The PDK used here is ASAP7 with modified .lib files: the timing, capacitance and power values were changed, while the .lef, .gds and wire RC files are unchanged. All results below are for the modified .lib, and differ from what the original PDK gives.

**src/rtl/act_writeback_pkg.sv**
```systemverilog
// act_writeback_pkg: shared widths, FSM state type and saturation bounds for activation writeback
package act_writeback_pkg;
  localparam int DEF_ACC_W = 16;
  localparam int DEF_ACT_W = 8;
  localparam int DEF_SHIFT = 4;
  localparam int DEF_AW    = 4;
  localparam int HID_MAX   = 255;
  localparam int OUT_MIN   = -128;
  localparam int OUT_MAX   = 127;
  typedef enum logic [1:0] {ST_IDLE, ST_RUN, ST_DONE} state_e;
endpackage

```
**src/rtl/act_writeback_quant.sv**
```systemverilog
// act_quant: bias add, arithmetic shift, then ReLU+unsigned clamp (hidden) or signed clamp (output); ports acc_sum/bias in, layer_last selects mode, q out
module act_quant
  import act_writeback_pkg::*;
#(
  parameter int ACC_W = DEF_ACC_W,
  parameter int ACT_W = DEF_ACT_W,
  parameter int SHIFT = DEF_SHIFT
) (
  input  logic signed [ACC_W-1:0] acc_sum,
  input  logic signed [ACC_W-1:0] bias,
  input  logic                    layer_last,
  output logic [ACT_W-1:0]        q
);
  logic signed [31:0] s, sh;
  always_comb begin
    s  = 32'(acc_sum) + 32'(bias);
    sh = s >>> SHIFT;
    q  = layer_last ? (sh < OUT_MIN ? ACT_W'(OUT_MIN) : sh > OUT_MAX ? ACT_W'(OUT_MAX) : sh[ACT_W-1:0])
                    : (sh < 0 ? '0 : sh > HID_MAX ? ACT_W'(HID_MAX) : sh[ACT_W-1:0]);
  end
endmodule

```
**src/rtl/act_writeback.sv**
```systemverilog
// act_writeback: quantize finished neuron sums into a 16-entry activation buffer and track output-layer argmax; ports: acc_* in, act_raddr/act_rdata read port, busy/done_* status
module act_writeback
  import act_writeback_pkg::*;
#(
  parameter int ACC_W = DEF_ACC_W,
  parameter int ACT_W = DEF_ACT_W,
  parameter int SHIFT = DEF_SHIFT,
  parameter int AW    = DEF_AW
) (
  input  logic                    clk,
  input  logic                    rst,
  input  logic                    clr,
  input  logic                    acc_valid,
  input  logic signed [ACC_W-1:0] acc_sum,
  input  logic signed [ACC_W-1:0] bias,
  input  logic [AW-1:0]           acc_idx,
  input  logic                    acc_last,
  input  logic                    layer_last,
  input  logic [AW-1:0]           act_raddr,
  output logic [ACT_W-1:0]        act_rdata,
  output logic                    busy,
  output logic                    done_valid,
  output logic [AW-1:0]           done_class,
  output logic [ACT_W-1:0]        done_score
);
  state_e state_q, state_d;
  logic v1_q, v1_d, last1_q, last1_d, ll1_q, ll1_d, have_q, have_d, we, upd;
  logic [ACT_W-1:0] qv, q1_q, q1_d, max_score_q, max_score_d;
  logic [AW-1:0] idx1_q, idx1_d, max_idx_q, max_idx_d;
  logic [2**AW-1:0][ACT_W-1:0] mem_q, mem_d;
  act_quant #(.ACC_W(ACC_W), .ACT_W(ACT_W), .SHIFT(SHIFT)) u_quant (
    .acc_sum   (acc_sum),
    .bias      (bias),
    .layer_last(layer_last),
    .q         (qv)
  );
  // Quantization happens ahead of stage 1 so the stored byte is ready for the stage-2 write;
  // anything in DONE or coinciding with clr is dropped at either stage.
  always_comb begin
    v1_d        = acc_valid && !clr && state_q != ST_DONE;
    q1_d        = v1_d ? qv : q1_q;
    idx1_d      = v1_d ? acc_idx : idx1_q;
    last1_d     = v1_d ? acc_last : last1_q;
    ll1_d       = v1_d ? layer_last : ll1_q;
    we          = v1_q && !clr && state_q != ST_DONE;
    mem_d       = mem_q;
    if (we) mem_d[idx1_q] = q1_q;
    upd         = we && ll1_q && (!have_q || $signed(q1_q) > $signed(max_score_q));
    have_d      = !clr && (have_q || (we && ll1_q));
    max_score_d = clr ? '0 : upd ? q1_q : max_score_q;
    max_idx_d   = clr ? '0 : upd ? idx1_q : max_idx_q;
    state_d     = clr ? ST_IDLE
                : (state_q == ST_IDLE && acc_valid) ? ST_RUN
                : (state_q == ST_RUN && we && last1_q && ll1_q) ? ST_DONE
                : state_q;
  end
  always_ff @(posedge clk) begin
    if (rst) begin
      state_q     <= ST_IDLE;
      v1_q        <= 1'b0;
      q1_q        <= '0;
      idx1_q      <= '0;
      last1_q     <= 1'b0;
      ll1_q       <= 1'b0;
      have_q      <= 1'b0;
      max_score_q <= '0;
      max_idx_q   <= '0;
      mem_q       <= '0;
    end else begin
      state_q     <= state_d;
      v1_q        <= v1_d;
      q1_q        <= q1_d;
      idx1_q      <= idx1_d;
      last1_q     <= last1_d;
      ll1_q       <= ll1_d;
      have_q      <= have_d;
      max_score_q <= max_score_d;
      max_idx_q   <= max_idx_d;
      mem_q       <= mem_d;
    end
  end
  assign act_rdata  = mem_q[act_raddr];
  assign busy       = state_q == ST_RUN;
  assign done_valid = state_q == ST_DONE;
  assign done_class = max_idx_q;
  assign done_score = max_score_q;
endmodule

```
**config.mk**
```make
export PLATFORM = asap7
export DESIGN_NAME = act_writeback
export DESIGN_NICKNAME = d
export VERILOG_FILES = /design/src/rtl/act_writeback_pkg.sv /design/src/rtl/act_writeback_quant.sv /design/src/rtl/act_writeback.sv
export SDC_FILE = /design/constraint.sdc
export NUM_CORES = 1
export LEC_CHECK = 0
export ABC_AREA = 1
export CAP_MARGIN = 40
export CORE_UTILIZATION = 58
export CORNER = TC
export DETAILED_ROUTE_END_ITERATION = 12
export DONT_BUFFER_PORTS = 1
export PLACE_DENSITY = 0.76
export SKIP_CTS_REPAIR_TIMING = 1
export SLEW_MARGIN = 25
export SYNTH_ARGS = -nofsm -noshare
export SYNTH_HDL_FRONTEND = slang
export SYNTH_HIERARCHICAL = 1
export SYNTH_MINIMUM_KEEP_SIZE = 0
export SYNTH_SLANG_ARGS = --single-unit
export TC_NLDM_LIB_FILES = /design/modified/asap7sc7p5t_AO_RVT_TT_nldm_211120.lib /design/modified/asap7sc7p5t_INVBUF_RVT_TT_nldm_220122.lib /design/modified/asap7sc7p5t_OA_RVT_TT_nldm_211120.lib /design/modified/asap7sc7p5t_SIMPLE_RVT_TT_nldm_211120.lib /design/modified/asap7sc7p5t_SEQ_RVT_TT_nldm_220123.lib
```
**constraint.sdc**
```tcl
# times in ps, capacitances in fF
create_clock -name clk -period 700 [get_ports clk]
set_input_delay 70 -clock clk [delete_from_list [all_inputs] [get_ports clk]]
set_output_delay 70 -clock clk [all_outputs]
set_load 1 [all_outputs]
```
**asap7_excerpts/config.mk**
```make
# From asap7/config.mk (excerpt)
# The design's config.mk overrides what is set with ?=.
export DONT_USE_CELLS          = *x1p*_ASAP7* *xp*_ASAP7*
export DONT_USE_CELLS          += SDF* ICG*
export PLACE_DENSITY ?= 0.60
export MIN_ROUTING_LAYER       ?= M2
export MIN_CLK_ROUTING_LAYER   ?= M4
export MAX_ROUTING_LAYER       ?= M7
```
**asap7_excerpts/tech.lef**
```lef
# From asap7/lef/asap7_tech_1x_201209.lef (excerpt)
LAYER M2
  TYPE ROUTING ;
  DIRECTION HORIZONTAL ;
  WIDTH 0.018 ;
  PITCH 0.045 0.036 ;
END M2
LAYER M3
  TYPE ROUTING ;
  DIRECTION VERTICAL ;
  PITCH 0.036 ;
  WIDTH 0.018 ;
END M3
LAYER M4
  TYPE ROUTING ;
  DIRECTION HORIZONTAL ;
  PITCH 0.048 ;
  WIDTH 0.024 ;
END M4
LAYER M5
  TYPE ROUTING ;
  DIRECTION VERTICAL ;
  PITCH 0.048 ;
  WIDTH 0.024 ;
END M5
LAYER M6
  TYPE ROUTING ;
  DIRECTION HORIZONTAL ;
  PITCH 0.064 ;
  WIDTH 0.032 ;
END M6
LAYER M7
  TYPE ROUTING ;
  DIRECTION VERTICAL ;
  PITCH 0.064 ;
  WIDTH 0.032 ;
  TYPE ROUTING ;
  DIRECTION VERTICAL ;
END M7
# From asap7/lef/asap7sc7p5t_28_R_1x_220121a.lef (excerpt)
SITE asap7sc7p5t
  CLASS CORE ;
  SIZE 0.054 BY 0.270 ;
END asap7sc7p5t
```
**asap7_excerpts/setRC.tcl**
```tcl
# From asap7/setRC.tcl (excerpt)
# Resistance in kohm and capacitance in fF, per um of wire. Final timing uses extracted values instead.
set_layer_rc -layer M2 -resistance 4.62311E-02 -capacitance 1.84542E-01
set_layer_rc -layer M3 -resistance 3.63251E-02 -capacitance 1.53955E-01
set_layer_rc -layer M4 -resistance 2.03083E-02 -capacitance 1.89434E-01
set_layer_rc -layer M5 -resistance 1.93005E-02 -capacitance 1.71593E-01
set_layer_rc -layer M6 -resistance 1.18619E-02 -capacitance 1.76146E-01
set_layer_rc -layer M7 -resistance 1.25311E-02 -capacitance 1.47030E-01
set_wire_rc -signal -resistance 3.23151E-02 -capacitance 1.73323E-01
set_wire_rc -clock -resistance 5.13971E-02 -capacitance 1.44549E-01
```
**asap7_excerpts/modified/cells.lib**
```liberty
/* modified .lib: these are not the original PDK's values */
/* Excerpt of the modified library that the flow read. Cells: for some kinds of gate, the type with
   the most total area after synthesis (run 1). It also covers part of the worst setup path after
   layout (run 1). Delay tables are given for some arcs of that path, cut to the rows and columns
   near its slews and loads. Of an arc's conditions, only those that set its delay on the path are
   kept. Further tables are examples, with their first few index points only. All files have the
   units and conditions of the first. Everything else is left out. */
/* /design/modified/asap7sc7p5t_AO_RVT_TT_nldm_211120.lib (modified) */
library (asap7sc7p5t_AO_RVT_TT_nldm_211120) {
  delay_model : table_lookup;
  capacitive_load_unit (1,ff);
  leakage_power_unit : "1pW";
  time_unit : "1ps";
  voltage_unit : "1V";
  nom_voltage : 0.7;
  lu_table_template (delay_template_7x7_x1) {
    variable_1 : input_net_transition;
    variable_2 : total_output_net_capacitance;
  }
  power_lut_template (power_template_7x7_x1) {
    variable_1 : input_transition_time;
    variable_2 : total_output_net_capacitance;
  }
  cell (AO21x1_ASAP7_75t_R) {
    area : 0.08748;
    pin (Y) {
      direction : output;
      function : "(A1 * A2) + (B)";
      timing () {
        related_pin : "A1";
        timing_sense : positive_unate;
        timing_type : combinational;
        cell_fall (delay_template_7x7_x1) {
          index_1 ("20, 40, 80");
          index_2 ("0.72, 1.44");
          values ( \
            "32.244, 36.2435", \
            "39.4939, 43.6296", \
            "49.4015, 53.7124" \
          );
        }
      }
      timing () {
        related_pin : "B";
        timing_sense : positive_unate;
        timing_type : combinational;
        when : "(!A1 * A2)";
        cell_fall (delay_template_7x7_x1) {
          index_1 ("5, 10, 20, 40, 80, 160");
          index_2 ("0.72, 1.44");
          values ( \
            "27.4692, 31.4968", \
            "29.1171, 33.1451", \
            "32.495, 36.4962", \
            "38.203, 42.3391", \
            "46.3967, 50.7246", \
            "58.2263, 62.8635" \
          );
        }
      }
    }
    pin (A1) {
      direction : input;
      capacitance : 0.633868;
    }
    pin (A2) {
      direction : input;
      capacitance : 0.649823;
    }
    pin (B) {
      direction : input;
      capacitance : 0.65064;
    }
  }
  cell (AOI21x1_ASAP7_75t_R) {
    area : 0.11664;
    leakage_power () {
      value : 49.514;
    }
    pin (Y) {
      direction : output;
      function : "(!A1 * !B) + (!A2 * !B)";
      internal_power () {
        related_pin : "B";
        when : "(!A1 * !A2)";
        rise_power (power_template_7x7_x1) {
          index_1 ("5, 10");
          index_2 ("0.36, 0.72");
          values ( \
            "0.26634, 0.270484", \
            "0.260308, 0.265462" \
          );
        }
      }
    }
    pin (A1) {
      direction : input;
      capacitance : 1.26827;
    }
    pin (A2) {
      direction : input;
      capacitance : 1.09815;
    }
    pin (B) {
      direction : input;
      capacitance : 1.29318;
    }
  }
}
/* /design/modified/asap7sc7p5t_INVBUF_RVT_TT_nldm_220122.lib (modified) */
library (asap7sc7p5t_INVBUF_RVT_TT_nldm_211120) {
  lu_table_template (delay_template_7x7_x1) {
    variable_1 : input_net_transition;
    variable_2 : total_output_net_capacitance;
  }
  cell (BUFx12f_ASAP7_75t_R) {
    area : 0.26244;
    leakage_power () {
      value : 540.24;
    }
    pin (Y) {
      direction : output;
      function : "A";
    }
    pin (A) {
      direction : input;
      capacitance : 2.34288;
    }
  }
  cell (BUFx6f_ASAP7_75t_R) {
    area : 0.1458;
    pin (Y) {
      direction : output;
      function : "A";
      timing () {
        related_pin : "A";
        timing_sense : positive_unate;
        timing_type : combinational;
        cell_fall (delay_template_7x7_x1) {
          index_1 ("160, 320");
          index_2 ("11.52, 23.04, 46.08");
          values ( \
            "73.0308, 82.8179, 100.299", \
            "95.2682, 105.744, 123.75" \
          );
        }
      }
    }
    pin (A) {
      direction : input;
      capacitance : 1.20287;
    }
  }
  cell (INVx1_ASAP7_75t_R) {
    area : 0.04374;
    leakage_power () {
      value : 35.8112;
    }
    pin (Y) {
      direction : output;
      function : "!A";
    }
    pin (A) {
      direction : input;
      capacitance : 0.650924;
    }
  }
  cell (INVx2_ASAP7_75t_R) {
    area : 0.05832;
    pin (Y) {
      direction : output;
      function : "!A";
      timing () {
        related_pin : "A";
        timing_sense : negative_unate;
        timing_type : combinational;
        cell_fall (delay_template_7x7_x1) {
          index_1 ("20, 40");
          index_2 ("11.52, 23.04, 46.08, 92.16");
          values ( \
            "41.4179, 69.6747, 126.107, 238.767", \
            "52.4923, 80.6225, 136.784, 249.511" \
          );
        }
      }
    }
    pin (A) {
      direction : input;
      capacitance : 1.25245;
    }
  }
}
/* /design/modified/asap7sc7p5t_OA_RVT_TT_nldm_211120.lib (modified) */
library (asap7sc7p5t_OA_RVT_TT_nldm_211120) {
  lu_table_template (delay_template_7x7_x1) {
    variable_1 : input_net_transition;
    variable_2 : total_output_net_capacitance;
  }
  cell (OA21x2_ASAP7_75t_R) {
    area : 0.10206;
    leakage_power () {
      value : 99.5803;
    }
    pin (Y) {
      direction : output;
      function : "(A1 * B) + (A2 * B)";
    }
    pin (A1) {
      direction : input;
      capacitance : 0.698902;
    }
    pin (A2) {
      direction : input;
      capacitance : 0.736963;
    }
    pin (B) {
      direction : input;
      capacitance : 0.721544;
    }
  }
  cell (OAI21x1_ASAP7_75t_R) {
    area : 0.11664;
    pin (Y) {
      direction : output;
      function : "(!A1 * !A2) + (!B)";
      timing () {
        related_pin : "A2";
        timing_sense : negative_unate;
        timing_type : combinational;
        cell_fall (delay_template_7x7_x1) {
          index_1 ("20, 40");
          index_2 ("0.72, 1.44");
          values ( \
            "14.1213, 17.1426", \
            "17.8589, 21.5086" \
          );
        }
      }
    }
    pin (A1) {
      direction : input;
      capacitance : 1.40162;
    }
    pin (A2) {
      direction : input;
      capacitance : 1.20015;
    }
    pin (B) {
      direction : input;
      capacitance : 1.57587;
    }
  }
}
/* /design/modified/asap7sc7p5t_SIMPLE_RVT_TT_nldm_211120.lib (modified) */
library (asap7sc7p5t_SIMPLE_RVT_TT_nldm_211120) {
  lu_table_template (delay_template_7x7_x1) {
    variable_1 : input_net_transition;
    variable_2 : total_output_net_capacitance;
  }
  power_lut_template (power_template_7x7_x1) {
    variable_1 : input_transition_time;
    variable_2 : total_output_net_capacitance;
  }
  cell (AND3x1_ASAP7_75t_R) {
    area : 0.08748;
    leakage_power () {
      value : 37.2812;
    }
    pin (Y) {
      direction : output;
      function : "(A * B * C)";
      timing () {
        related_pin : "A";
        timing_sense : positive_unate;
        timing_type : combinational;
        cell_rise (delay_template_7x7_x1) {
          index_1 ("5, 10");
          index_2 ("0.72, 1.44");
          values ( \
            "30.8835, 36.2167", \
            "32.7106, 38.1105" \
          );
        }
      }
    }
    pin (A) {
      direction : input;
      capacitance : 0.631038;
    }
    pin (B) {
      direction : input;
      capacitance : 0.591726;
    }
    pin (C) {
      direction : input;
      capacitance : 0.59095;
    }
  }
  cell (FAx1_ASAP7_75t_R) {
    area : 0.20412;
    leakage_power () {
      value : 84.8756;
    }
    pin (CON) {
      direction : output;
      function : "(!A * !B) + (!A * !CI) + (!B * !CI)";
      timing () {
        related_pin : "A";
        timing_sense : negative_unate;
        timing_type : combinational;
        cell_rise (delay_template_7x7_x1) {
          index_1 ("5, 10, 20");
          index_2 ("0.72, 1.44, 2.88");
          values ( \
            "26.2296, 33.9239, 49.2284", \
            "28.4144, 36.1822, 51.4679", \
            "32.3239, 40.0819, 55.4286" \
          );
        }
      }
    }
    pin (SN) {
      direction : output;
      function : "(A * B * !CI) + (A * !B * CI) + (!A * B * CI) + (!A * !B * !CI)";
    }
    pin (A) {
      direction : input;
      capacitance : 1.75388;
    }
    pin (B) {
      direction : input;
      capacitance : 1.91684;
    }
    pin (CI) {
      direction : input;
      capacitance : 1.43468;
    }
  }
  cell (NAND2x1_ASAP7_75t_R) {
    area : 0.08748;
    leakage_power () {
      value : 42.8807;
    }
    pin (Y) {
      direction : output;
      function : "(!A) + (!B)";
      timing () {
        related_pin : "B";
        timing_sense : negative_unate;
        timing_type : combinational;
        cell_rise (delay_template_7x7_x1) {
          index_1 ("5, 10, 20");
          index_2 ("1.44, 2.88");
          values ( \
            "10.7936, 16.3035", \
            "12.3785, 17.8998", \
            "15.7731, 21.2924" \
          );
        }
      }
      internal_power () {
        related_pin : "B";
        rise_power (power_template_7x7_x1) {
          index_1 ("5, 10, 20");
          index_2 ("0.72, 1.44");
          values ( \
            "0.259819, 0.270155", \
            "0.249598, 0.257695", \
            "0.239486, 0.245647" \
          );
        }
      }
    }
    pin (A) {
      direction : input;
      capacitance : 1.13871;
    }
    pin (B) {
      direction : input;
      capacitance : 1.13888;
    }
  }
  cell (NOR2x1_ASAP7_75t_R) {
    area : 0.08748;
    leakage_power () {
      value : 49.2377;
    }
    pin (Y) {
      direction : output;
      function : "(!A * !B)";
      timing () {
        related_pin : "A";
        timing_sense : negative_unate;
        timing_type : combinational;
        cell_rise (delay_template_7x7_x1) {
          index_1 ("5, 10, 20");
          index_2 ("0.72, 1.44");
          values ( \
            "12.4398, 16.2004", \
            "14.4552, 18.2454", \
            "17.655, 21.8725" \
          );
        }
      }
    }
    pin (A) {
      direction : input;
      capacitance : 0.86117;
    }
    pin (B) {
      direction : input;
      capacitance : 0.874775;
    }
  }
  cell (OR2x2_ASAP7_75t_R) {
    area : 0.08748;
    leakage_power () {
      value : 105.13;
    }
    pin (Y) {
      direction : output;
      function : "(A) + (B)";
      timing () {
        related_pin : "A";
        timing_sense : positive_unate;
        timing_type : combinational;
        cell_rise (delay_template_7x7_x1) {
          index_1 ("5, 10");
          index_2 ("1.44, 2.88, 5.76");
          values ( \
            "27.1006, 32.0422, 40.8822", \
            "29.6847, 34.6496, 43.4936" \
          );
        }
      }
    }
    pin (A) {
      direction : input;
      capacitance : 0.633396;
    }
    pin (B) {
      direction : input;
      capacitance : 0.650955;
    }
  }
  cell (XNOR2x2_ASAP7_75t_R) {
    area : 0.16038;
    leakage_power () {
      value : 177.403;
    }
    pin (Y) {
      direction : output;
      function : "(A * B) + (!A * !B)";
      timing () {
        related_pin : "A";
        timing_sense : positive_unate;
        timing_type : combinational;
        when : "B";
        cell_rise (delay_template_7x7_x1) {
          index_1 ("5, 10");
          index_2 ("1.44, 2.88");
          values ( \
            "19.4394, 22.72", \
            "20.4643, 23.7446" \
          );
        }
      }
    }
    pin (A) {
      direction : input;
      capacitance : 1.22555;
    }
    pin (B) {
      direction : input;
      capacitance : 1.18484;
    }
  }
}
/* /design/modified/asap7sc7p5t_SEQ_RVT_TT_nldm_220123.lib (modified) */
library (asap7sc7p5t_SEQ_RVT_TT_nldm_220123) {
  lu_table_template (delay_template_7x7) {
    variable_1 : input_net_transition;
    variable_2 : total_output_net_capacitance;
  }
  power_lut_template (passive_power_template_7x1) {
    variable_1 : input_transition_time;
  }
  cell (DFFHQNx1_ASAP7_75t_R) {
    area : 0.2916;
    leakage_power () {
      value : 78.1106;
    }
    pin (QN) {
      direction : output;
      function : "IQN";
      timing () {
        related_pin : "CLK";
        timing_sense : non_unate;
        timing_type : rising_edge;
        cell_rise (delay_template_7x7) {
          index_1 ("5, 10, 20");
          index_2 ("0.72, 1.44");
          values ( \
            "54.8562, 60.5574", \
            "56.8752, 62.5829", \
            "60.6874, 66.3968" \
          );
        }
      }
    }
    pin (CLK) {
      direction : input;
      capacitance : 0.564936;
      internal_power () {
        when : "(!D * !QN)";
        fall_power (passive_power_template_7x1) {
          index_1 ("5, 10, 20");
          values ( \
            "0.84354, 0.838495, 0.829824" \
          );
        }
      }
    }
    pin (D) {
      direction : input;
      capacitance : 0.664998;
    }
    ff (IQN,IQNN) {
      clocked_on : "CLK";
      next_state : "!D";
    }
  }
}
```
The following results are with the modified .lib, not the original.
### Cells and area after synthesis (run 1), for the excerpt's cell types

Instances and area
* DFFHQNx1: count 158, area of all instances 46.073 um^2
* AOI21x1: count 149, area of all instances 17.379 um^2
* NAND2x1: count 165, area of all instances 14.434 um^2
* AO21x1: count 164, area of all instances 14.347 um^2
* OA21x2: count 128, area of all instances 13.064 um^2
* BUFx12f: count 18, area of all instances 4.724 um^2
* NOR2x1: count 48, area of all instances 4.199 um^2
* OAI21x1: count 29, area of all instances 3.383 um^2
* XNOR2x2: count 20, area of all instances 3.208 um^2
* INVx1: count 48, area of all instances 2.100 um^2
* AND3x1: count 13, area of all instances 1.137 um^2
* INVx2: count 14, area of all instances 0.816 um^2
* OR2x2: count 9, area of all instances 0.787 um^2
* BUFx6f: count 4, area of all instances 0.583 um^2
* FAx1: count 1, area of all instances 0.204 um^2
* other types (18): count 148, area of all instances 18.750 um^2
* total: count 1116, area of all instances 145.188 um^2

### Cell delays on the worst setup path of the routed design (run 1)

Loads are pin plus wire capacitance. Wire resistance can move a delay away from a plain table lookup.

* path type: input port to output port
* input arrival: 70.0 ps

Arc by arc
* INVx2: pins A -> Y, transitions rise -> fall, input wire delay 11.0 ps, slew at the input 35.0 ps, fanout 36, output load 31.19 fF, cell delay 93.4 ps, arrival at the output 174.5 ps
* BUFx6f: pins A -> Y, transitions fall -> fall, input wire delay 7.9 ps, slew at the input 179.6 ps, fanout 29, output load 24.22 fF, cell delay 81.2 ps, arrival at the output 263.7 ps
* AO21x1: pins A1 -> Y, transitions fall -> fall, input wire delay 10.8 ps, slew at the input 63.4 ps, fanout 1, output load 0.77 fF, cell delay 45.6 ps, arrival at the output 320.0 ps
* AO21x1: pins B -> Y, transitions fall -> fall, input wire delay 0.1 ps, slew at the input 15.1 ps, fanout 1, output load 1.19 fF, cell delay 33.4 ps, arrival at the output 353.5 ps
* NAND2x1: pins B -> Y, transitions fall -> rise, input wire delay 0.1 ps, slew at the input 17.7 ps, fanout 1, output load 1.76 fF, cell delay 16.2 ps, arrival at the output 369.7 ps
* OAI21x1: pins A2 -> Y, transitions rise -> fall, input wire delay 0.2 ps, slew at the input 23.2 ps, fanout 1, output load 1.04 fF, cell delay 16.1 ps, arrival at the output 386.0 ps
* AO21x1: pins B -> Y, transitions fall -> fall, input wire delay 0.1 ps, slew at the input 49.5 ps, fanout 1, output load 1.18 fF, cell delay 42.8 ps, arrival at the output 429.0 ps
* NAND2x1: pins B -> Y, transitions fall -> rise, input wire delay 0.1 ps, slew at the input 18.1 ps, fanout 1, output load 1.73 fF, cell delay 16.1 ps, arrival at the output 445.1 ps

* arrival: 445.6 ps
* required time: 630.0 ps
* setup slack: 184.4 ps

The following results are with the modified .lib, not the original.
==> metrics.yaml, run 1 <==
synthToLayoutAreaGrowth_pct: 2.61
cts_buffers: 17
drive_gt1_share_pct: 26.9
ys_seq_elements: 158
drt_iter0_drc: 140
synth_top_area_share_pct: 31.7
start_util_pct: 58.8
finalHoldViolCount: 0
dp_hpwl_um: 1790
netlist_area_um2: 145
rows: 58
syn_area_per_cell_um2: 0.130
finish.utilization_pct: 60.3
vias: 9284
pwr-share-comb_pct: 15.4
placed_cells: 1167
p_sw_share_pct: 24.5
cts_htree_levels: 4
crit_arrival_ps: 446
r2r_cells: 10
fp.dieW_um: 17.8
cts_tree: "built"
critPathLaunchType: "primary input"
post-route-min-period_ps: 516
grt_setup_unrepaired: "false"
pre_cts_ws_ps: 79.9
synth_fp_nets: 1163
io_buffer_count: 0
clock-sinks: 158
grt_max_degree: 131
overflow: 0
end_kind: "output port"
core_area_um2: 247
fin_hold_ws_ps: 2.34
power_density_mw_per_mm2: 5860
period_share_pct: 73.7
final_area_um2: 149
max_cap_viol_count: 0
finalMaxSlewViolations: 19
tightest_slew_ps: 337
wl_um: 2680
critPathMaxFanout: 65
route.detailed.drc: 0
endpoint: "act_rdata[2]"
place_area_um2: 140
seq_area_frac_synth_pct: 31.7
hp-class: "in2reg"
viasPerCell: 7.58
yosysWarnings: 33
power.total_uw: 872
dr.pass1.iters: 4
syn_inst: 1116
insertedDiodeCount: 0
r2r_slack_ps: 208
postLayoutSetupSlackWorst_ps: 184
instances_no_fill: 1224
crit_type: "in2out"
critPathLaunch: "act_raddr[0]"
root_buffer: "BUFx4"
wl_per_cell_um: 2.19
clk_pin_slew_ps: 24
ys_types: 33
num_io_pins: 68
finish.net_count: 1142
finalSetupViolations: 0
r2r-end: "done_score[5]$_SDFFE_PP0P_"
clock_latency_ps: 124
outcome: "complete, but fails checks"
tns_ps: 0
power_switching_uw: 214
violations: "max-slew violations"
slew_headroom_pct: -5.46
max_freq_mhz: 1940
grt_first_pass_wirelength_um: 4190
seq_power_share_pct: 45.8
clk_path_buf_depth: 2
reg2reg_from: "q1_q[4]$_SDFFE_PP0P_"
ys_top_cells_by_area: "DFFHQNx1 (32%), AOI21x1 (12%), NAND2x1 (9.9%), AO21x1 (9.9%), OA21x2 (9.0%)"
pwr-share-clk_pct: 38.8
fp.dieH_um: 17.8
ant_nets: 0
finClkSkew_ps: 9.63
grt_use_total_pct: 10.1
die_area_um2: 318
yosysTopAreaCell: "DFFHQNx1"
worst_ep_required_time_ps: 630
vdd_ir_drop_max_v: 0.00257
grt_pass1_vias: 8353
leakage_nw: 62.0
gp_congestion: 0.550
p_int_uw: 658
==> synthesized netlist by cell type (all sizes together) <==
master	instances
NAND2	182
AO21	164
DFFHQN	158
AOI21	149
OA21	128
BUF	77
INV	64
NOR2	56
OAI21	29
NAND3	25
XNOR2	20
XOR2	20
AND3	17
OR2	9
AND2	7
OAI22	7
AO221	1
AO22	1
AO32	1
FA	1
==> registers in the layout, summed over array words and instances (netlist names) <==
signal,cells
ll1_q,1
state_q,2
q1_q,8
mem_q,128
last1_q,1
v1_q,1
have_q,1
done_score,8
done_class,4
idx1_q,4
==> cell usage in the layout, fill, tap and decap left out, types with 4 or more instances in the layout <==
cell	netlist	final
DFFHQNx1	158	158
AND3x1	13	13
NOR2x2	8	8
BUFx2	43	22
OR2x2	9	9
XOR2x2	18	18
BUFx10	3	18
NOR2x1	48	48
BUFx3	6	10
AO21x1	164	164
AND2x4	4	4
AND3x4	4	4
NAND3x1	25	25
NAND2x1	165	165
OAI21x1	29	29
OAI22x1	7	7
XNOR2x2	20	20
AOI21x1	149	149
OA21x2	128	128
INVx1	48	46
INVx2	14	16
NAND2x2	17	17
==> power groups by stage <==
stage	logic (mW)	clock network, mW	registers (mW)
global placement	0.128	0	0.416
detailed placement	0.129	0	0.416
finish	0.134	0.339	0.399
global route	0.140	0.348	0.399
floorplan	0.139	0	0.415
CTS	0.129	0.339	0.399
==> kinds of logic after synthesis <==
group           after synthesis  share of synthesized area [%]
simple gates                296                           20.6
xor+xnor                     40                           4.44
fa+ha+maj                     1                          0.141
buf+inv                     141                           8.96
compound gates              480                           34.2
flops                       158                           31.7
==> worst min path at each step <==
stage | startpoint | end | slack (ps) | cells after the start
floorplan | acc_valid | v1_q$_SDFF_PP0_ | 77 | 1
global placement | acc_valid | v1_q$_SDFF_PP0_ | 78 | 1
detailed placement | acc_valid | v1_q$_SDFF_PP0_ | 78 | 1
CTS | acc_valid | v1_q$_SDFF_PP0_ | -56 | 1
global route | rst | mem_q[62]$_SDFFE_PP0P_ | -0.6 | 2
finish | rst | mem_q[62]$_SDFFE_PP0P_ | 2 | 2
==> area by class of cell <==
class	count	area [um^2]
fill	1323	97.9
multi-input combinational	817	86.1
sequential	158	46.1
clock buffer	19	3.79
tap	116	3.38
timing repair buffer	37	3.35
clock inverter	13	3.16
inverter	64	3.11
==> critical path, stage by stage <==
cell and delay [ps]:
INVx2 93, BUFx6f 81, AO21x1 46, AO21x1 33, NAND2x1 16, OAI21x1 16
AO21x1 43, NAND2x1 16
==> metal layers <==
| metal | global-route usage [%] | vias up | wire [um] |
|---|---|---|---|
| M1 | - | 3704 | - |
| M2 | 23.4 | 5092 | 1010 |
| M3 | 20.7 | 444 | 1360 |
| M4 | 3.47 | 44 | 263 |
| M5 | 1.71 | 0 | 44 |
| M6 | 0 | 0 | 0 |
| M7 | 0 | - | 0 |
No activity file was read; power rests on OpenSTA's default activity.
==> run 2: changes to the inputs <==
- ABC_AREA: 1 -> 0
- PLACE_DENSITY: 0.76 -> 0.79
- clock period: 700 -> 414 ps (I/O delays scaled with it)
The following results are with the modified .lib, not the original.
==> metrics.yaml, run 2 <==
insertedDiodeCount: 0  # unchanged
synthTopCellsByCount: "OA211x2 (210), NAND2x1 (167), DFFHQNx1 (158)"
num_io_pins: 68  # unchanged
pre_cts_ws_ps: -247  # -327 ps
fp.dieW_um: 17.0  # -4.8%
async_flop_share_pct: 0  # unchanged
finish.net_count: 1150  # +0.70%
grt_max_degree: 106  # -19%
fillCellCount: 1107  # -16%
r2r_slack_ps: -6  # -215 ps
ys_seq_elements: 158  # unchanged
slowest_stage: "FAx1"
viasPerCell: 8.01  # +5.7%
layout_common_cells: "OA211x2 (210), NAND2x1 (165), DFFHQNx1 (157)"
clock_latency_ps: 121  # -3 ps
route.detailed.drc: 0  # unchanged
crit_arrival_ps: 635  # +190 ps
final_common_cell: "OA211x2"
finClkSkew_ps: 7.94  # -1.68 ps
power_switching_uw: 292  # +37%
finalMaxSlewViolations: 0  # -19
largest_register_ffs: 128  # unchanged
ys_types: 41  # +24%
cts_tree: "built"
power_density_mw_per_mm2: 10100  # +72%
p_int_mw: 1.16  # +76%
path_cells: "OA211x2 -> AO221x1 -> OA22x2 -> AO21x1 -> MAJx2 -> AO21x1 -> MAJx2 -> FAx1 -> OR3x1 -> AO31x2 -> AOI211x1 -> OA211x2 -> AO21x2 -> OA211x2"
crit_type: "in2reg"
postLayoutSetupSlackWorst_ps: -127  # -311 ps
synthToLayoutAreaGrowth_pct: 11.0
slew_headroom_pct: 9.34  # +15 points
fin_hold_ws_ps: 6.60  # +4.26 ps
final_area_um2: 144  # -3.2%
synth_fp_nets: 1080  # -7.1%
pwr-share-clk_pct: 39.2  # +0.4 points
dr.pass1.iters: 4  # unchanged
max_freq_mhz: 1850
drt_iter0_drc: 284  # +100%
vias: 9817  # +5.7%
yosysWarnings: 33  # unchanged
overflow: 0  # unchanged
grt_setup_unrepaired: "true"
wl_per_cell_um: 2.20  # +0.78%
seq_area_frac_synth_pct: 35.5  # +3.7 points
grt_use_total_pct: 11.0  # +0.87 points
synthFlopType: "DFFHQNx1"
yosysMostFrequentCell: "OA211x2"
gp_congestion: 0.580  # +5.3%
worst_ep_required_time_ps: 509  # -121 ps
r2r-end: "done_class[2]$_SDFFE_PP0P_"
vdd_ir_drop_max_v: 0.00524  # +100%
io_buffer_count: 0  # unchanged
critPathMaxFanout: 4  # -94%
post-route-min-period_ps: 541
dp_hpwl_um: 1800  # +0.37%
violations: "negative setup slack"
tightest_slew_ps: 290  # -47.4 ps
cpLargestDelayFamily: "compound AO/OA/AOI/OAI gates"
hold_path_end: "done_score[6]$_SDFFE_PP0P_"
reg2reg_from: "q1_q[3]$_SDFFE_PP0P_"
wl_um: 2700  # +0.86%
netlist_area_um2: 130  # -10%
tns_ps: -1611  # -1611 ps
syn_area_per_cell_um2: 0.126  # -3.3%
p_sw_share_pct: 20.1  # -4.4 points
drive_gt1_share_pct: 43.9  # +17 points
clock-sinks: 158  # unchanged
clk_pin_slew_ps: 24  # about the same
holdPathStages: 3  # +1
hp-class: "in2reg"
leakage_nw: 74.2  # +20%
ys_top_cells_by_area: "DFFHQNx1 (35%), OA211x2 (19%), NAND2x1 (11%), AO21x1 (5.7%), BUFx2 (4.0%)"
place_area_um2: 134  # -4.3%
path_common_cell: "OA211x2"
synth_top_area_share_pct: 35.5  # +3.7 points
critPathLaunchType: "primary input"
outcome: "complete, but fails checks"
end_kind: "flop"
syn_inst: 1033  # -7.4%
rows: 55  # -5.2%
seq_power_share_pct: 46.5  # +0.7 points
top_register: "mem_q"
max_cap_viol_count: 0  # unchanged
instances_no_fill: 1225  # +0.082%
cts_htree_levels: 4  # unchanged
ant_nets: 0  # unchanged
finish.utilization_pct: 65.1  # +4.8 points
cp_num_buf_inv: 0  # -2
finalSetupViolations: 20  # +20
clk_path_buf_depth: 2  # unchanged
placed_cells: 1137  # -2.6%
max_stage_delay_ps: 80  # -13 ps
period_share_pct: 131
core_area_um2: 221  # -10%
yosysTopAreaCell: "DFFHQNx1"
pwr-share-comb_pct: 14.4  # -1.0 points
r2r_cells: 8  # -2
cts_buffers: 17  # unchanged
finalHoldViolCount: 0  # unchanged
start_util_pct: 58.7  # -0.082 points
grt_first_pass_wirelength_um: 4100  # -2.2%
fp.dieH_um: 17.0  # -4.8%
die_area_um2: 288  # -9.3%
power.total_mw: 1.45  # +67%
root_buffer: "BUFx4"
grt_pass1_vias: 8339  # -0.17%
hp-start: "clr"
==> run 2: power groups by stage <==
stage / clock network, mW / logic [mW] / registers (mW)
3_5_place_dp: 0 / 0.197 / 0.704
3_3_place_gp: 0 / 0.196 / 0.704
6_report: 0.569 / 0.209 / 0.675
2_1_floorplan: 0 / 0.176 / 0.702
5_1_grt: 0.585 / 0.214 / 0.675
4_1_cts: 0.569 / 0.197 / 0.675
==> run 2: worst max path at each step <==
stage / slack, ps / start / depth (start not counted) / endpoint
3_3_place_gp: -233 / bias[5] / 14 / q1_q[0]$_SDFFE_PP0P_
4_1_cts: -126 / bias[5] / 14 / q1_q[0]$_SDFFE_PP0P_
6_report: -127 / bias[5] / 14 / q1_q[0]$_SDFFE_PP0P_
2_1_floorplan: -226 / bias[5] / 14 / q1_q[0]$_SDFFE_PP0P_
5_1_grt: -135 / bias[5] / 14 / q1_q[0]$_SDFFE_PP0P_
3_5_place_dp: -247 / bias[5] / 14 / q1_q[0]$_SDFFE_PP0P_
==> run 2: cell type report <==
cell class              count  area (um^2)  area share, %
clock inverters             9         1.01          0.698
repair buffers            136         12.3           8.51
clock buffers              22         4.40           3.05
well taps                 110         3.21           2.22
flip-flops and latches    158         46.1           32.0
inverters                 105         4.72           3.28
multi-input cells         685         72.5           50.3
==> run 2: worst register-to-register path: cells and delay by family (launching register included) <==
kind            cells  stage delay (ps)
simple gates        2               98
flops               1               81
compound gates      4              153
buf+inv             1               44
xor+xnor            1               34
==> run 2: logic make-up after synthesis <==
family	Yosys count	synth area share, %
AO/OA/AOI/OAI	354	30.8
AND/OR/NAND/NOR	291	20.0
adder cells (fa/ha/maj)	9	0.965
flip-flops	158	35.5
buffers and inverters	190	8.95
XOR/XNOR	31	3.84
==> run 2: layer usage <==
layer,vias to the layer above,share of wire [%],GRT usage (%),wire (um)
M4,53,13,4.01,338
M1,3757,-,-,-
M6,0,0,0,0
M3,674,50,22.0,1340
M2,5333,36,25.7,969
M5,0,1.8,2.01,48
M7,-,0,0,0
==> run 3: changes to the inputs <==
- CELL_PAD_IN_SITES_DETAIL_PLACEMENT: unset -> 0
- CELL_PAD_IN_SITES_GLOBAL_PLACEMENT: unset -> 1
- CORE_UTILIZATION: 58 -> 46
- PLACE_DENSITY: 0.79 -> unset
- PLACE_DENSITY_LB_ADDON: unset -> 0.12
The following results are with the modified .lib, not the original.
==> metrics.yaml, run 3 (synthesized netlist as in run 2, its figures left out) <==
period_share_pct: 130  # -0.18 points
fin_hold_ws_ps: 3.65  # -2.95 ps
clk_path_buf_depth: 2  # unchanged
finalSetupViolations: 14  # -30%
grt_setup_unrepaired: "true"
die_area_um2: 354  # +23%
wl_m3_um: 1360  # +1.3%
io_buffer_count: 0  # unchanged
cts_tree: "built"
num_io_pins: 68  # unchanged
power_density_mw_per_mm2: 10100  # -0.22%
grt_pass1_vias: 8220  # -1.4%
finalMaxSlewViolations: 0  # unchanged
leakage_nw: 74.4  # +0.21%
insertedDiodeCount: 0  # unchanged
finClkSkew_ps: 12.8  # +4.86 ps
start_util_pct: 47.1  # -12 points
synthToLayoutAreaGrowth_pct: 12.9
slew_headroom_pct: 42.9  # +34 points
largest_register_ffs: 128  # unchanged
vdd_ir_drop_max_v: 0.00354  # -32%
fp.dieH_um: 18.8  # +11%
wl_per_cell_um: 2.33  # +5.6%
final_common_cell: "OA211x2"
root_buffer: "BUFx4"
finish.net_count: 1151  # +0.087%
violations: "negative setup slack"
critPathMaxFanout: 6  # +2
cts_htree_levels: 4  # unchanged
m2Wirelength_um: 1260  # +30%
tightest_slew_ps: 183  # -107 ps
clock-sinks: 158  # unchanged
overflow: 0  # unchanged
viasPerCell: 7.64  # -4.7%
max_freq_mhz: 1850  # +0.14%
m4_length_um: 207  # -39%
outcome: "complete, but fails checks"
ant_nets: 0  # unchanged
critPathLaunchType: "primary input"
grt_first_pass_wirelength_um: 4360  # +6.5%
clk_pin_slew_ps: 26  # +2 ps
wl_um: 2880  # +6.8%
layout_common_cells: "OA211x2 (210), NAND2x1 (165), DFFHQNx1 (157)"
worst_ep_required_time_ps: 520  # +11 ps
drt_iter0_drc: 245  # -14%
gp_congestion: 0.560  # -3.4%
postLayoutSetupSlackWorst_ps: -126  # +0.733 ps
grt_max_degree: 106  # unchanged
hp-class: "in2reg"
clock_latency_ps: 127  # +6 ps
cts_buffers: 17  # unchanged
crit_arrival_ps: 646  # +10 ps
post-route-min-period_ps: 540  # -0.733 ps
finalHoldViolCount: 0  # unchanged
grt_use_total_pct: 9.90  # -1.1 points
dp_hpwl_um: 1960  # +9.0%
crit_type: "in2reg"
fp.dieW_um: 18.8  # +11%
tns_ps: -962  # +649 ps
max_cap_viol_count: 0  # unchanged
power.total_mw: 1.48  # +1.6%
finish.utilization_pct: 53.2  # -12 points
route.detailed.drc: 0  # unchanged
core_area_um2: 276  # +25%
pre_cts_ws_ps: -252  # -4.80 ps
top_register: "mem_q"
dr.pass1.iters: 3  # -1
end_kind: "flop"
drive_gt1_share_pct: 44.2  # +0.37 points
vias: 9463  # -3.6%
rows: 61  # +11%
-- run 3: final cells by class --
cell class | count | area (um^2)
clock buffers | 19 | 4.01
clock inverters | 13 | 3.60
fillers | 1481 | 129
inverters | 105 | 4.77
multi-input cells | 685 | 72.5
flip-flops and latches | 158 | 46.1
well taps | 122 | 3.56
repair buffers | 137 | 12.3
-- run 3: final timing paths --
check                                                 from                    endpoint  slack (ps)  cells after the start
worst max-delay path                               bias[5]        q1_q[0]$_SDFFE_PP0P_        -126                     14
worst min-delay path                                   clr     state_q[1]$_SDFFE_PP0P_           4                      3
worst max register to register        q1_q[3]$_SDFFE_PP0P_  done_class[0]$_SDFFE_PP0P_          -3                      8
worst min register to register  done_score[1]$_SDFFE_PP0P_  done_score[1]$_SDFFE_PP0P_          85                      1
-- run 3: worst max-delay path, cell delays in order --
cell	delay [ps]
OA211x2	48
AO221x1	47
OA22x2	37
AO21x1	33
MAJx2	40
AO21x1	29
MAJx2	38
FAx1	74
BUFx3	43
AND4x1	46
NAND3x1	17
OR3x2	67
AO21x2	43
OA211x2	40
-- run 3: metrics by stage --
stage,area (um^2),std cells
6_report,147,1239
5_1_grt,147,1239
4_1_cts,142,1180
3_5_place_dp,134,1148
3_3_place_gp,134,1148
2_1_floorplan,130,1033
-- run 3: report_power, final --
group | switching (mW) | internal, mW | leakage, nW | total, mW
clock | 0.236 | 0.356 | 5.37 | 0.592
combinational | 0.0859 | 0.123 | 57.2 | 0.209
sequential | 0.00548 | 0.669 | 11.8 | 0.675
-- run 3: metal layers --
metal | part of all wire [%] | global-route usage [%] | up-vias
M1 | - | - | 3761
M2 | 44 | 24.1 | 5271
M3 | 47 | 19.3 | 379
M4 | 7.2 | 3.04 | 52
M5 | 1.8 | 1.97 | 0
M6 | 0 | 0 | 0
M7 | 0 | 0 | -
